## src/rtl/gpr_wb_pkg.sv

```systemverilog
// Shared types and constants for the GPR write-back arbiter.
package gpr_wb_pkg;

    typedef enum logic [0:0] {
        NORMAL,
        FORCE
    } wb_state_e;

    typedef struct packed {
        logic [4:0]  addr;
        logic [31:0] data;
    } wb_req_t;

    localparam logic [4:0] REG_ZERO = 5'd0;
    localparam logic [4:0] REG_RA   = 5'd31;

endpackage

```

## src/rtl/wb_fifo.sv

```systemverilog
// Circular FIFO of write-back requests; every slot is exposed with a valid bit so the
// parent can search queued destinations.
module wb_fifo
    import gpr_wb_pkg::*;
#(
    parameter int unsigned Depth = 4,
    localparam int unsigned PtrW = $clog2(Depth),
    localparam int unsigned CntW = PtrW + 1
) (
    input  logic            clk,
    input  logic            reset,
    input  logic            push_i,
    input  wb_req_t         push_data_i,
    input  logic            pop_i,
    output wb_req_t         pop_data_o,
    output logic            full_o,
    output logic            empty_o,
    output logic [CntW-1:0] count_o,
    output wb_req_t         entries_o [Depth],
    output logic [Depth-1:0] valid_o
);

    wb_req_t         mem_q [Depth];
    wb_req_t         mem_d [Depth];
    logic [PtrW-1:0] wr_ptr_q, wr_ptr_d;
    logic [PtrW-1:0] rd_ptr_q, rd_ptr_d;
    logic [CntW-1:0] count_q, count_d;

    always_comb begin
        mem_d    = mem_q;
        wr_ptr_d = wr_ptr_q;
        rd_ptr_d = rd_ptr_q;
        count_d  = count_q;
        if (push_i) begin
            mem_d[wr_ptr_q] = push_data_i;
            wr_ptr_d        = wr_ptr_q + PtrW'(1);
        end
        if (pop_i) begin
            rd_ptr_d = rd_ptr_q + PtrW'(1);
        end
        if (push_i && !pop_i) begin
            count_d = count_q + CntW'(1);
        end else if (!push_i && pop_i) begin
            count_d = count_q - CntW'(1);
        end
    end

    always_ff @(posedge clk or posedge reset) begin
        if (reset) begin
            for (int i = 0; i < Depth; i++) begin
                mem_q[i] <= '0;
            end
            wr_ptr_q <= '0;
            rd_ptr_q <= '0;
            count_q  <= '0;
        end else begin
            mem_q    <= mem_d;
            wr_ptr_q <= wr_ptr_d;
            rd_ptr_q <= rd_ptr_d;
            count_q  <= count_d;
        end
    end

    // Slot i is live when its distance from the read pointer is below the occupancy.
    for (genvar i = 0; i < Depth; i++) begin : g_valid
        assign valid_o[i] = {1'b0, PtrW'(PtrW'(i) - rd_ptr_q)} < count_q;
    end

    assign entries_o  = mem_q;
    assign pop_data_o = mem_q[rd_ptr_q];
    assign full_o     = (count_q == CntW'(Depth));
    assign empty_o    = (count_q == '0);
    assign count_o    = count_q;

endmodule

```

## src/rtl/gpr_wb_arbiter.sv

```systemverilog
// Single-port GPR write-back arbiter: pipeline has priority, long-latency unit is queued,
// and a starvation limit forces FIFO grants. Define GPR_WB_TRACE_EN for commit tracing.
module gpr_wb_arbiter
    import gpr_wb_pkg::*;
#(
    parameter int unsigned FIFO_DEPTH   = 4,
    parameter int unsigned STARVE_LIMIT = 3,
    localparam int unsigned CntW = $clog2(FIFO_DEPTH) + 1
) (
    input  logic            clk,
    input  logic            reset,
    input  logic            p_valid,
    input  logic [4:0]      p_addr,
    input  logic [31:0]     p_data,
    output logic            p_ready,
    input  logic            m_valid,
    input  logic [4:0]      m_addr,
    input  logic [31:0]     m_data,
    output logic            m_ready,
    input  logic [4:0]      q_addr,
    output logic            q_pending,
    output logic [CntW-1:0] fifo_count,
    output logic            RegWrite,
    output logic [4:0]      RegAddr,
    output logic [31:0]     RegData
);

    wb_state_e       state_q, state_d;
    logic [3:0]      starve_q, starve_d;
    wb_req_t         wb_q, wb_d;
    logic            we_q, we_d;
    logic            grant_p, grant_f;
    logic            fifo_full, fifo_empty;
    wb_req_t         m_req, head;
    wb_req_t         entries [FIFO_DEPTH];
    logic [FIFO_DEPTH-1:0] entry_valid;

    assign m_req   = '{addr: m_addr, data: m_data};
    assign m_ready = !fifo_full;

    wb_fifo #(
        .Depth (FIFO_DEPTH)
    ) u_fifo (
        .clk         (clk),
        .reset       (reset),
        .push_i      (m_valid && !fifo_full),
        .push_data_i (m_req),
        .pop_i       (grant_f),
        .pop_data_o  (head),
        .full_o      (fifo_full),
        .empty_o     (fifo_empty),
        .count_o     (fifo_count),
        .entries_o   (entries),
        .valid_o     (entry_valid)
    );

    always_comb begin
        state_d  = state_q;
        starve_d = starve_q;
        grant_p  = 1'b0;
        grant_f  = 1'b0;
        p_ready  = 1'b0;
        unique case (state_q)
            NORMAL: begin
                p_ready = 1'b1;
                if (p_valid) begin
                    grant_p = 1'b1;
                    if (!fifo_empty) begin
                        starve_d = starve_q + 4'd1;
                        if (starve_d == 4'(STARVE_LIMIT)) begin
                            state_d = FORCE;
                        end
                    end else begin
                        starve_d = '0;
                    end
                end else begin
                    grant_f  = !fifo_empty;
                    starve_d = '0;
                end
            end
            FORCE: begin
                // Entry into FORCE implies the FIFO was non-empty and nothing else pops it.
                grant_f  = 1'b1;
                starve_d = '0;
                state_d  = NORMAL;
            end
            default: state_d = NORMAL;
        endcase
    end

    always_comb begin
        wb_d = wb_q;
        we_d = 1'b0;
        if (grant_p) begin
            wb_d = '{addr: p_addr, data: p_data};
            we_d = (p_addr != REG_ZERO);
        end else if (grant_f) begin
            wb_d = head;
            we_d = (head.addr != REG_ZERO);
        end
    end

    always_comb begin
        q_pending = we_q && (wb_q.addr == q_addr);
        for (int i = 0; i < FIFO_DEPTH; i++) begin
            if (entry_valid[i] && (entries[i].addr == q_addr)) begin
                q_pending = 1'b1;
            end
        end
        if (q_addr == REG_ZERO) begin
            q_pending = 1'b0;
        end
    end

    always_ff @(posedge clk or posedge reset) begin
        if (reset) begin
            state_q  <= NORMAL;
            starve_q <= '0;
            wb_q     <= '0;
            we_q     <= 1'b0;
        end else begin
            state_q  <= state_d;
            starve_q <= starve_d;
            wb_q     <= wb_d;
            we_q     <= we_d;
        end
    end

    assign RegWrite = we_q;
    assign RegAddr  = wb_q.addr;
    assign RegData  = wb_q.data;

`ifdef GPR_WB_TRACE_EN
    always_ff @(posedge clk) begin
        if (!reset && we_d) begin
            $display("$%0d <= %08h", wb_d.addr, wb_d.data);
        end
        if (!reset && state_q == NORMAL && state_d == FORCE) begin
            $display("gpr_wb_arbiter: entering FORCE, FIFO head granted next");
        end
    end
`else
    // Trace output compiled out.
`endif

endmodule

```

## config.mk

```make
export PLATFORM = asap7
export DESIGN_NAME = gpr_wb_arbiter
export DESIGN_NICKNAME = d
export VERILOG_FILES = /design/src/rtl/gpr_wb_pkg.sv /design/src/rtl/wb_fifo.sv /design/src/rtl/gpr_wb_arbiter.sv
export SDC_FILE = /design/constraint.sdc
export NUM_CORES = 1
export LEC_CHECK = 0
export ABC_AREA = 1
export BUFFER_PORTS_ARGS = -buffer_cell BUFx3_ASAP7_75t_R
export CAP_MARGIN = 15
export CORE_MARGIN = 2
export CORE_UTILIZATION = 45
export CORNER = BC
export CTS_CLUSTER_SIZE = 25
export DETAILED_ROUTE_END_ITERATION = 8
export PLACE_DENSITY = 0.66
export SYNTH_ARGS = -nofsm -noshare
export SYNTH_HDL_FRONTEND = slang
export SYNTH_HIERARCHICAL = 1
export SYNTH_MINIMUM_KEEP_SIZE = 0
export SYNTH_SLANG_ARGS = --single-unit
```

## constraint.sdc

```tcl
# times in ps, capacitances in fF
create_clock -name clk -period 316 [get_ports clk]
set_input_delay 31.6 -clock clk [delete_from_list [all_inputs] [get_ports clk]]
set_output_delay 31.6 -clock clk [all_outputs]
set_load 1 [all_outputs]
```

Word-level counts from Yosys, hierarchy flattened
Index checks and enable logic that the tools add are counted.
Storage, ports and cells
  input bits: 83
  logic and storage cells: 90
  flip-flop bits (word level): 198
  output and inout port bits: 44
Cells by class
  reductions and logical operators: 19
  equality and inequality tests: 7
  $add $sub $neg: 9
  bitwise operators: 3
  magnitude comparators: 7
  mux-type cells: 29
Operators with widths (number)
  $mux 37: 5
  $bwmux 148: 1
  $bmux 37 s2: 1
  $demux 37 s2: 1
  $eq 5x5->1: 5
  $mux 1: 14
  $lt 2x3->1: 4
  $reduce_bool 5->1: 2
  $logic_and 1x1->1: 9
  $mux 4: 2
  $pmux 4 s2: 1
  $ge 3x3->1 const B: 2
  $mux 3: 2
  $not 2->3: 2
  $logic_not 5->1: 1
  $add 2x1->2 const B: 2
  $add 4x1->4 const B: 1
  $eq 4x2->1 const B: 1
  $logic_not 1->1: 4
  $pmux 1 s2: 2
  $reduce_bool 2->1: 2
  $sub 1x2->2 const A: 2
  $sub 2x2->2 const A: 2
  $add 3x1->3 const B: 1
  other kinds (5): 5

Logic depth before layout (Yosys ltp)
Gate-level depths: netlist of run 1.
  depth after elaboration: 8
  depth in mapped cells: 12
  mapped depth without buffers: 10

Modules after synthesis
The synthesis of run 1 kept the hierarchy.
By module, submodules not included
  wb_fifo: sequential area each 58.757 um^2, instances 1, area each 129.281 um^2, cells an instance 940
  gpr_wb_arbiter: sequential area each 16.300 um^2, instances 1, area each 38.039 um^2, cells an instance 253

Worst setup path after synthesis of run 1
No wires, ideal clock.
  path type: reg2reg
  start point: register u_fifo.count_q[1], in the netlist u_fifo/count_o[1]
  end point: register u_fifo.count_q[0], in the netlist u_fifo/count_o[0]
  slack: 86.5 ps
  required time: 301.3 ps
  setup time: 14.7 ps
  arrival: 214.7 ps
  stages on the path, launching flop included: 10
  buffers on the path: 2
  clock period less this slack: 229.5 ps
  cells stage by stage: DFFASRHQNx1 BUFx2 NAND2x1 NOR2x1 OAI21x1 BUFx2 INVx1 NAND2x1 NAND2x1 XOR2x2
Between the ends
  longest elaborated chain between the ends: 7
  elaborated cells between the ends (all ways): 13
  classes of those cells: eq/ne: 1; mux: 3; reduce/logical: 9
RTL lines
  from (decl): RTL line wb_fifo.sv:27  | logic [CntW-1:0] count_q, count_d;
  from (signal assigned): RTL line wb_fifo.sv:60  | count_q <= count_d;
  $logic_not 3->1 *: RTL line wb_fifo.sv:72  | assign empty_o = (count_q == '0);
  net fifo_empty: RTL line gpr_wb_arbiter.sv:33  | logic fifo_full, fifo_empty;
  $logic_not 1->1 *: RTL line gpr_wb_arbiter.sv:77  | grant_f = !fifo_empty;
  $mux 1 *: RTL line gpr_wb_arbiter.sv:66  | if (p_valid) begin
  $pmux 1 s2 *: RTL line gpr_wb_arbiter.sv:63  | unique case (state_q)
  net grant_f: RTL line gpr_wb_arbiter.sv:32  | logic grant_p, grant_f;
  $logic_not 1->1: RTL line wb_fifo.sv:41  | if (push_i && !pop_i) begin
  $logic_and 1x1->1: RTL line wb_fifo.sv:41
  $mux 3 / $reduce_bool 2->1 (equally long branches)
The timed path passes the listed nets; every way through them passes the cells marked *.
A chain may end at the register's enable or synchronous reset.

==> flow_metrics.tcl, run 1 <==
set metrics [dict create \
    path_clk_slew_ps 17 \
    h-tree-depth 4 \
    worstPathArrival_ps 354 \
    hold_viol_final 0 \
    slew_headroom_pct 3.92 \
    vias_per_cell 6.50 \
    cts_root_buf "BUFx4" \
    outcome "complete, no violations" \
    dp.cells 1606 \
    hold_path_class "primary input to async pin" \
    yosysWarnings 33 \
    final_common_cell "INVx1" \
    ir_worst_vdd_mv 8.18 \
    gp_congestion 0.547 \
    rsz0062_at_grt "no" \
    synth_area_um2 167 \
    worstSkewPairLatency_ps 66 \
    mostFrequentLayoutCells "INVx1 (240), DFFASRHQNx1 (198), TIEHIx1 (198)" \
    ys_ff_latch 198 \
    cts_buffers 17 \
    final_cells 1772 \
    crit_fanout 94 \
    fin_crit_ps 304 \
    wirelength_um 3530 \
    max_freq_mhz 3280 \
    maxCapViolations 0 \
    diodes 0 \
    design.core.area_um2 363 \
    rows 70 \
    syn_avg_cell_area_um2 0.140 \
    start_util_pct 46.1 \
    cp_slowest_cell "DFFASRHQNx1" \
    drtAntennaViolNets 0 \
    critPathCaptureType "flip-flop" \
    post-route-period-util_pct 96.4 \
    dr.pass1.iters 4 \
    holdWs_ps 0.0646 \
    grt_pass1_vias 10500 \
    die_h_um 23.3 \
    track_usage_pct 7.94 \
    maxSlewViolCount 0 \
    max_stage_delay_ps 61 \
    dp_hpwl_um 2380 \
    grt_max_degree 95 \
    finalSetupTns_ps 0 \
    cts_tree "built" \
    ys_seq_area_share_pct 44.9 \
    io_pins 127 \
    drt-initial-drc-count 262 \
    die-area_um2 542 \
    synthTopCellsByArea "DFFASRHQNx1 (45%), OAI21x1 (11%), NAND2x1 (8.1%)" \
    portBuffers 126 \
    p_total_mw 5.50 \
    setup_viol 0 \
    die_w_um 23.3 \
    p_per_area_mw_per_mm2 27500 \
    grt-ovfl-total 0 \
    drc 0 \
    grt_pass1_wl_um 5540 \
    yosysUniqueCellTypes 33 \
    post_drt_wl_per_cell_um 1.99 \
    synth_top_area_cell "DFFASRHQNx1" \
    routed-via-count 11500 \
    cts_sinks 198 \
    tightest_slew_ps 307 \
    fin_nets 1702 \
    skew_ps 4.89 \
    cts.path.max_buffers 2 \
    worstPathCellList "BUFx6f, AND2x2, OAI22x1, AO221x2" \
    critPathLaunchType "flip-flop" \
    critPathKind "flip-flop to flip-flop" \
    yosysTopAreaCellShare_pct 44.9 \
    syn2layout_area_growth_pct 19.5 \
    drive_gt1_share_pct 27.1 \
    utilization_pct 55.0 \
    crit_required_ps 366 \
    p_leak_nw 92.8 \
    syn_inst 1193 \
]
worst max-delay path: cells and delay by family, from the launching register on:
| kind | cells | cell delay, ps |
|---|---|---|
| flops | 1 | 61 |
| buf+inv | 1 | 30 |
| compound gates | 2 | 41 |
| simple gates | 1 | 58 |
cell usage after synthesis:
library cell	number
NOR2x2	1
AND2x2	43
BUFx6f	11
OAI21x1	154
AO221x1	7
AND3x1	44
NAND2x1	155
AOI21x1	3
BUFx3	14
XNOR2x2	14
INVx4	1
OAI22x1	37
INVx1	241
NOR2x1	61
DFFASRHQNx1	198
AO22x1	1
NOR3x1	2
OR5x1	2
OR4x2	1
INVx2	1
XOR2x1	1
NAND2x2	14
NAND3x1	2
XNOR2x1	5
AO21x1	78
BUFx2	30
BUFx4f	13
OA21x2	2
AND4x1	1
BUFx12f	13
XOR2x2	11
TIEHIx1	2
AO221x2	30
flip-flops by register name (all words and copies together) (netlist names), 2 cells and up:
register          count
u_fifo/count_o        3
u_fifo/entries_o    148
RegData              32
u_fifo/wr_ptr_q       2
RegAddr               5
starve_q              4
u_fifo/rd_ptr_q       2
path summary, 6_finish.rpt:
kind	start	to	slack, ps	depth (start not counted)
setup / recovery	u_fifo/rd_ptr_q[0]$_DFFE_PP0P_	RegData[7]$_DFFE_PP0P_	12	4
hold / removal	reset	u_fifo/entries_o[126]$_DFFE_PP0P_	0.06	3
setup reg to reg	u_fifo/rd_ptr_q[0]$_DFFE_PP0P_	RegData[7]$_DFFE_PP0P_	12	4
hold reg to reg	starve_q[3]$_DFF_PP0_	state_q$_DFF_PP0_	47	1
max in group asynchronous	reset	u_fifo/entries_o[70]$_DFFE_PP0P_	223	4
min in group clk	p_addr[0]	RegAddr[0]$_DFFE_PP0P_	3	4
layer usage:
metal	wire length (µm)	GRT usage, %
M2	1420	19.3
M3	1710	15.8
M4	307	2.05
M5	93	1.67
M6	0	0
M7	0	0
what timing repair did:
item,CTS,global route
hold buffers,122,12
setup buffers,0,0
gates resized for setup,0,2
hold endpoints to repair,244,12
endpoints found under the setup margin,0,1
stage by stage:
step	instance area (µm²)	setup WS [ps]
CTS	199	2.50
global route	200	3.59
detailed placement	184	39.8
floorplan	176	86.5
finish	200	11.5
global placement	184	44.1
kinds of logic after synthesis:
logic type | after synthesis | share of synthesized area [%]
flops | 198 | 44.9
buf+inv | 324 | 12.3
xor+xnor | 31 | 3.02
simple gates | 326 | 17.8
compound gates | 312 | 21.9
other cells | 2 | 0.0523
final cells by class:
class	count	area [µm²]
Multi-Input combinational cell	669	71.5
Clock inverter	11	1.66
Tap cell	140	4.08
Timing Repair Buffer	292	24.2
Clock buffer	21	3.98
Sequential cell	198	75.1
Tie cell	198	8.66
Fill cell	1960	163
Inverter	243	10.7
where the power goes:
group / switching [mW] / total, mW / internal, mW
Clock: 0.372 / 0.746 / 0.374
Combinational: 1.65 / 2.98 / 1.33
Sequential: 0.232 / 1.78 / 1.55
Total: 2.25 / 5.50 / 3.25
(Power assumes the default switching activity.)
==> run 2, diff against run 1 <==
Settings changed: CORE_UTILIZATION 45 to 54, PLACE_DENSITY 0.66 to 0.76.
==> flow_metrics.tcl, run 2 (same netlist as run 1, synthesis figures left out) <==
set metrics [dict create \
    holdWs_ps -4.52 \
    cp_common_cell "NAND2x1" \
    failed_checks "hold timing" \
    outcome "finished, violations left" \
    fin_nets 1685 \
    diodes 0 \
    worstSkewPairLatency_ps 65 \
    grt_pass1_vias 10700 \
    slew_headroom_pct 22.1 \
    design.core.area_um2 303 \
    rsz0062_at_grt "no" \
    maxSlewViolCount 0 \
    dp_hpwl_um 2340 \
    path_clk_slew_ps 17 \
    die-area_um2 467 \
    hold_viol_final 6 \
    p_leak_nw 92.0 \
    start_util_pct 55.2 \
    worstPathCellList "BUFx6f, XNOR2x2, AO21x1, NAND2x1, INVx1, NOR3x1, NAND2x1, NAND2x1, NOR2x1, AOI21x1, BUFx3" \
    die_w_um 21.6 \
    cts.path.max_buffers 2 \
    finalSetupTns_ps 0 \
    die_h_um 21.6 \
    portBuffers 126 \
    crit_cells 11 \
    fin_crit_ps 303 \
    final_common_cell "INVx1" \
    gp_congestion 0.555 \
    setup_viol 0 \
    cts_setup_buffers 0 \
    max_stage_delay_ps 46 \
    r2r_slack_ps 27 \
    cp-startpoint "u_fifo/rd_ptr_q[1]$_DFFE_PP0P_" \
    ir_worst_vdd_mv 9.03 \
    crit_buf_inv 3 \
    largest_register_ffs 148 \
    rows 64 \
    grt-ovfl-total 0 \
    post_drt_wl_per_cell_um 1.96 \
    max_freq_mhz 3300 \
    drtAntennaViolNets 0 \
    reg2reg_depth 10 \
    syn2layout_area_growth_pct 18.6 \
    skew_ps 3.98 \
    critPathCaptureType "output port" \
    dr.pass1.iters 4 \
    p_total_mw 5.47 \
    cts_sinks 198 \
    cp_slowest_cell "DFFASRHQNx1" \
    h-tree-depth 4 \
    drive_gt1_share_pct 26.4 \
    critPathLaunchType "flip-flop" \
    io_pins 127 \
    hold_path_class "primary input to async pin" \
    worstPathArrival_ps 271 \
    crit_required_ps 284 \
    track_usage_pct 8.96 \
    vias_per_cell 6.63 \
    drc 0 \
    grt_max_degree 71 \
    tightest_slew_ps 249 \
    critPathKind "flip-flop to output port" \
    cts_buffers 17 \
    critical_path.top_delay_family "buffers and inverters" \
    worstReg2RegEnd "u_fifo/entries_o[94]$_DFFE_PP0P_" \
    routed-via-count 11500 \
    cts_root_buf "BUFx4" \
    drt-initial-drc-count 346 \
    cts_tree "built" \
    worstReg2RegStart "u_fifo/count_o[1]$_DFFE_PP0P_" \
    mostFrequentLayoutCells "INVx1 (240), DFFASRHQNx1 (198), TIEHIx1 (198)" \
    crit_fanout 41 \
    crit_end "q_pending" \
    post-route-period-util_pct 95.9 \
    grt_pass1_wl_um 5440 \
    utilization_pct 65.4 \
    maxCapViolations 0 \
    p_per_area_mw_per_mm2 27600 \
    wirelength_um 3420 \
]
-- run 2: cell count changes in the layout (fill, tap and decap cells not counted), sizes merged --
cell	before	now
BUF	313	294
INV	251	253
-- run 2: worst min-delay path by stage --
stage,from,endpoint
3_3_place_gp,starve_q[3]$_DFF_PP0_,state_q$_DFF_PP0_
5_1_grt,m_data[28],u_fifo/entries_o[139]$_DFFE_PP0P_
3_5_place_dp,starve_q[3]$_DFF_PP0_,state_q$_DFF_PP0_
2_1_floorplan,m_data[1],u_fifo/entries_o[75]$_DFFE_PP0P_
6_report,reset,u_fifo/entries_o[123]$_DFFE_PP0P_
4_1_cts,m_data[2],u_fifo/entries_o[39]$_DFFE_PP0P_
-- run 2: layer usage --
layer  share of wire, %  routed length, µm  track usage [%]
M7                    0                  0                0
M6                    0                  0                0
M5                  2.4                 81             1.88
M4                   11                363             2.43
M3                   50               1720             18.6
M2                   37               1260             20.7
-- run 2: timing repair --
action	in CTS	in global routing
hold buffers	111	9
hold endpoints to repair	228	9
gates resized for setup	0	0
-- run 2: final cells by class --
cell class                 instances  area [µm²]
clock inverter                    13        2.00
tie                              198        8.66
tap                              128        3.73
multi-input combinational        669        71.5
fill                            1587         105
sequential                       198        75.1
inverter                         243        10.7
clock buffer                      19        3.67
timing repair buffer             275        23.0
-- run 2: report_power, final --
part,total [mW],switching [mW],internal (mW)
sequential,1.78,0.231,1.55
clock,0.744,0.387,0.357
combinational,2.95,1.65,1.30
-- run 2: worst register-to-register path, stage by stage (launching register included) --
cell         delay (ps)
DFFASRHQNx1          62
NAND2x1              33
NOR2x1               12
INVx1                11
AND2x2               24
INVx4                10
NOR2x2               14
NAND2x2              22
BUFx6f               29
NAND2x1              52
OAI21x1              11
-- run 2: per-stage QoR --
| step | cells | instance area (µm²) | setup WS (ps) |
|---|---|---|---|
| finish | 1743 | 198 | 13.0 |
| detailed placement | 1591 | 184 | 44.5 |
| floorplan | 1389 | 176 | 86.5 |
| global placement | 1591 | 184 | 48.7 |
| CTS | 1734 | 198 | 9.57 |
| global route | 1743 | 198 | 1.79 |
==> run 3, diff against run 2 <==
Settings changed: CORE_UTILIZATION 54 to 47, PLACE_DENSITY 0.76 to 0.68.
==> flow_metrics.tcl, run 3 (same netlist as run 1, synthesis figures left out) <==
set metrics [dict create \
    grt-ovfl-total 0 \
    cts.path.max_buffers 2 \
    tightest_slew_ps 150 \
    drive_gt1_share_pct 27.2 \
    grt_max_degree 89 \
    drc 0 \
    routed-via-count 11600 \
    cts_root_buf "BUFx4" \
    dp.cells 1601 \
    h-tree-depth 4 \
    utilization_pct 57.3 \
    max_freq_mhz 3320 \
    setup_viol 0 \
    drtAntennaViolNets 0 \
    largest_register_ffs 148 \
    vias_per_cell 6.55 \
    slew_headroom_pct 53.2 \
    final_cells 1772 \
    holdWs_ps 2.01 \
    io_pins 127 \
    ctsResizeCount 0 \
    portBuffers 126 \
    holdPathStages 4 \
    wirelength_um 3540 \
    cts_sinks 198 \
    fillers 1827 \
    crit_fanout 39 \
    p_per_area_mw_per_mm2 27500 \
    hold_viol_final 0 \
    grt_pass1_wl_um 5660 \
    cts_tree "built" \
    critPathCaptureType "output port" \
    crit_required_ps 284 \
    worstSkewPairLatency_ps 66 \
    final_common_cell "INVx1" \
    syn2layout_area_growth_pct 19.9 \
    p_leak_nw 93.3 \
    path_clk_slew_ps 17 \
    die_w_um 22.9 \
    post-route-period-util_pct 95.4 \
    reg2reg_depth 9 \
    maxCapViolations 0 \
    rsz0062_at_grt "no" \
    rows 69 \
    post_drt_wl_per_cell_um 2.00 \
    fin_nets 1704 \
    cts_setup_buffers 0 \
    outcome "complete, no violations" \
    dp_hpwl_um 2360 \
    mostFrequentLayoutCells "INVx1 (240), DFFASRHQNx1 (198), TIEHIx1 (198)" \
    dr.pass1.iters 5 \
    ir_worst_vdd_mv 8.18 \
    grt_pass1_vias 10700 \
    design.core.area_um2 350 \
    start_util_pct 47.8 \
    diodes 0 \
    dp_slack_ps 58.4 \
    maxSlewViolCount 0 \
    drt-initial-drc-count 239 \
    hold_path_class "primary input to flip-flop" \
    critPathLaunchType "flip-flop" \
    die_h_um 22.9 \
    finalSetupTns_ps 0 \
    setup_ws_ps 14.4 \
    worstPathArrival_ps 270 \
    critPathKind "flip-flop to output port" \
    track_usage_pct 8.25 \
    die-area_um2 523 \
    skew_ps 4.13 \
    gp_congestion 0.547 \
    fin_crit_ps 302 \
    cts_buffers 17 \
]
-- run 3: worst paths after layout --
kind	endpoint	slack, ps	start
max	q_pending	14	u_fifo/rd_ptr_q[1]$_DFFE_PP0P_
min	u_fifo/entries_o[34]$_DFFE_PP0P_	2	m_addr[2]
max reg2reg	u_fifo/entries_o[64]$_DFFE_PP0P_	46	u_fifo/count_o[0]$_DFFE_PP0P_
min reg2reg	state_q$_DFF_PP0_	48	starve_q[3]$_DFF_PP0_
max in group asynchronous	u_fifo/rd_ptr_q[1]$_DFFE_PP0P_	214	reset
min in group asynchronous	RegData[12]$_DFFE_PP0P_	7	reset
-- run 3: worst max-delay path: stages, from the launching register on --
cell and delay, ps:
DFFASRHQNx1 46, INVx1 12, BUFx3 43, OA21x2 30, OAI21x1 10, NAND3x1 16
NOR2x1 10, AOI21x1 11, AOI21x1 9, BUFx3 14
-- run 3: layout make-up --
class / count / area, µm² / area share, %
clock buffers: 20 / 4.01 / 2.00
repair buffers: 294 / 24.5 / 12.2
clock inverters: 12 / 2.13 / 1.06
inverters: 243 / 10.7 / 5.34
well taps: 138 / 4.02 / 2.01
multi-input cells: 669 / 71.5 / 35.7
tie cells: 198 / 8.66 / 4.32
flip-flops and latches: 198 / 75.1 / 37.4
-- run 3: through the flow --
| step | area [µm²] | total power [mW] |
|---|---|---|
| CTS | 200 | 5.53 |
| global route | 201 | 5.72 |
| floorplan | 176 | 4.39 |
| global placement | 184 | 4.69 |
| detailed placement | 184 | 4.72 |
| finish | 201 | 5.51 |
-- run 3: timing repair --
item / 4_1_cts / 5_1_grt
endpoints found under the setup margin: 0 / 0
hold endpoints to repair: 232 / 17
hold buffers: 126 / 13
-- run 3: metal layers --
layer  part of all wire (%)  wire length [µm]  vias up  GRT usage [%]
M1                        -                 -     4396              -
M2                       39              1380     6451           19.3
M3                       49              1730      667           16.6
M4                      9.5               337       94           2.37
M5                      2.5                90        0           1.87
M6                        0                 0        0              0
M7                        0                 0        -              0
-- run 3: where the power goes --
| group | internal [mW] | switching (mW) |
|---|---|---|
| clock network | 0.387 | 0.389 |
| registers | 1.55 | 0.228 |
| logic | 1.31 | 1.65 |
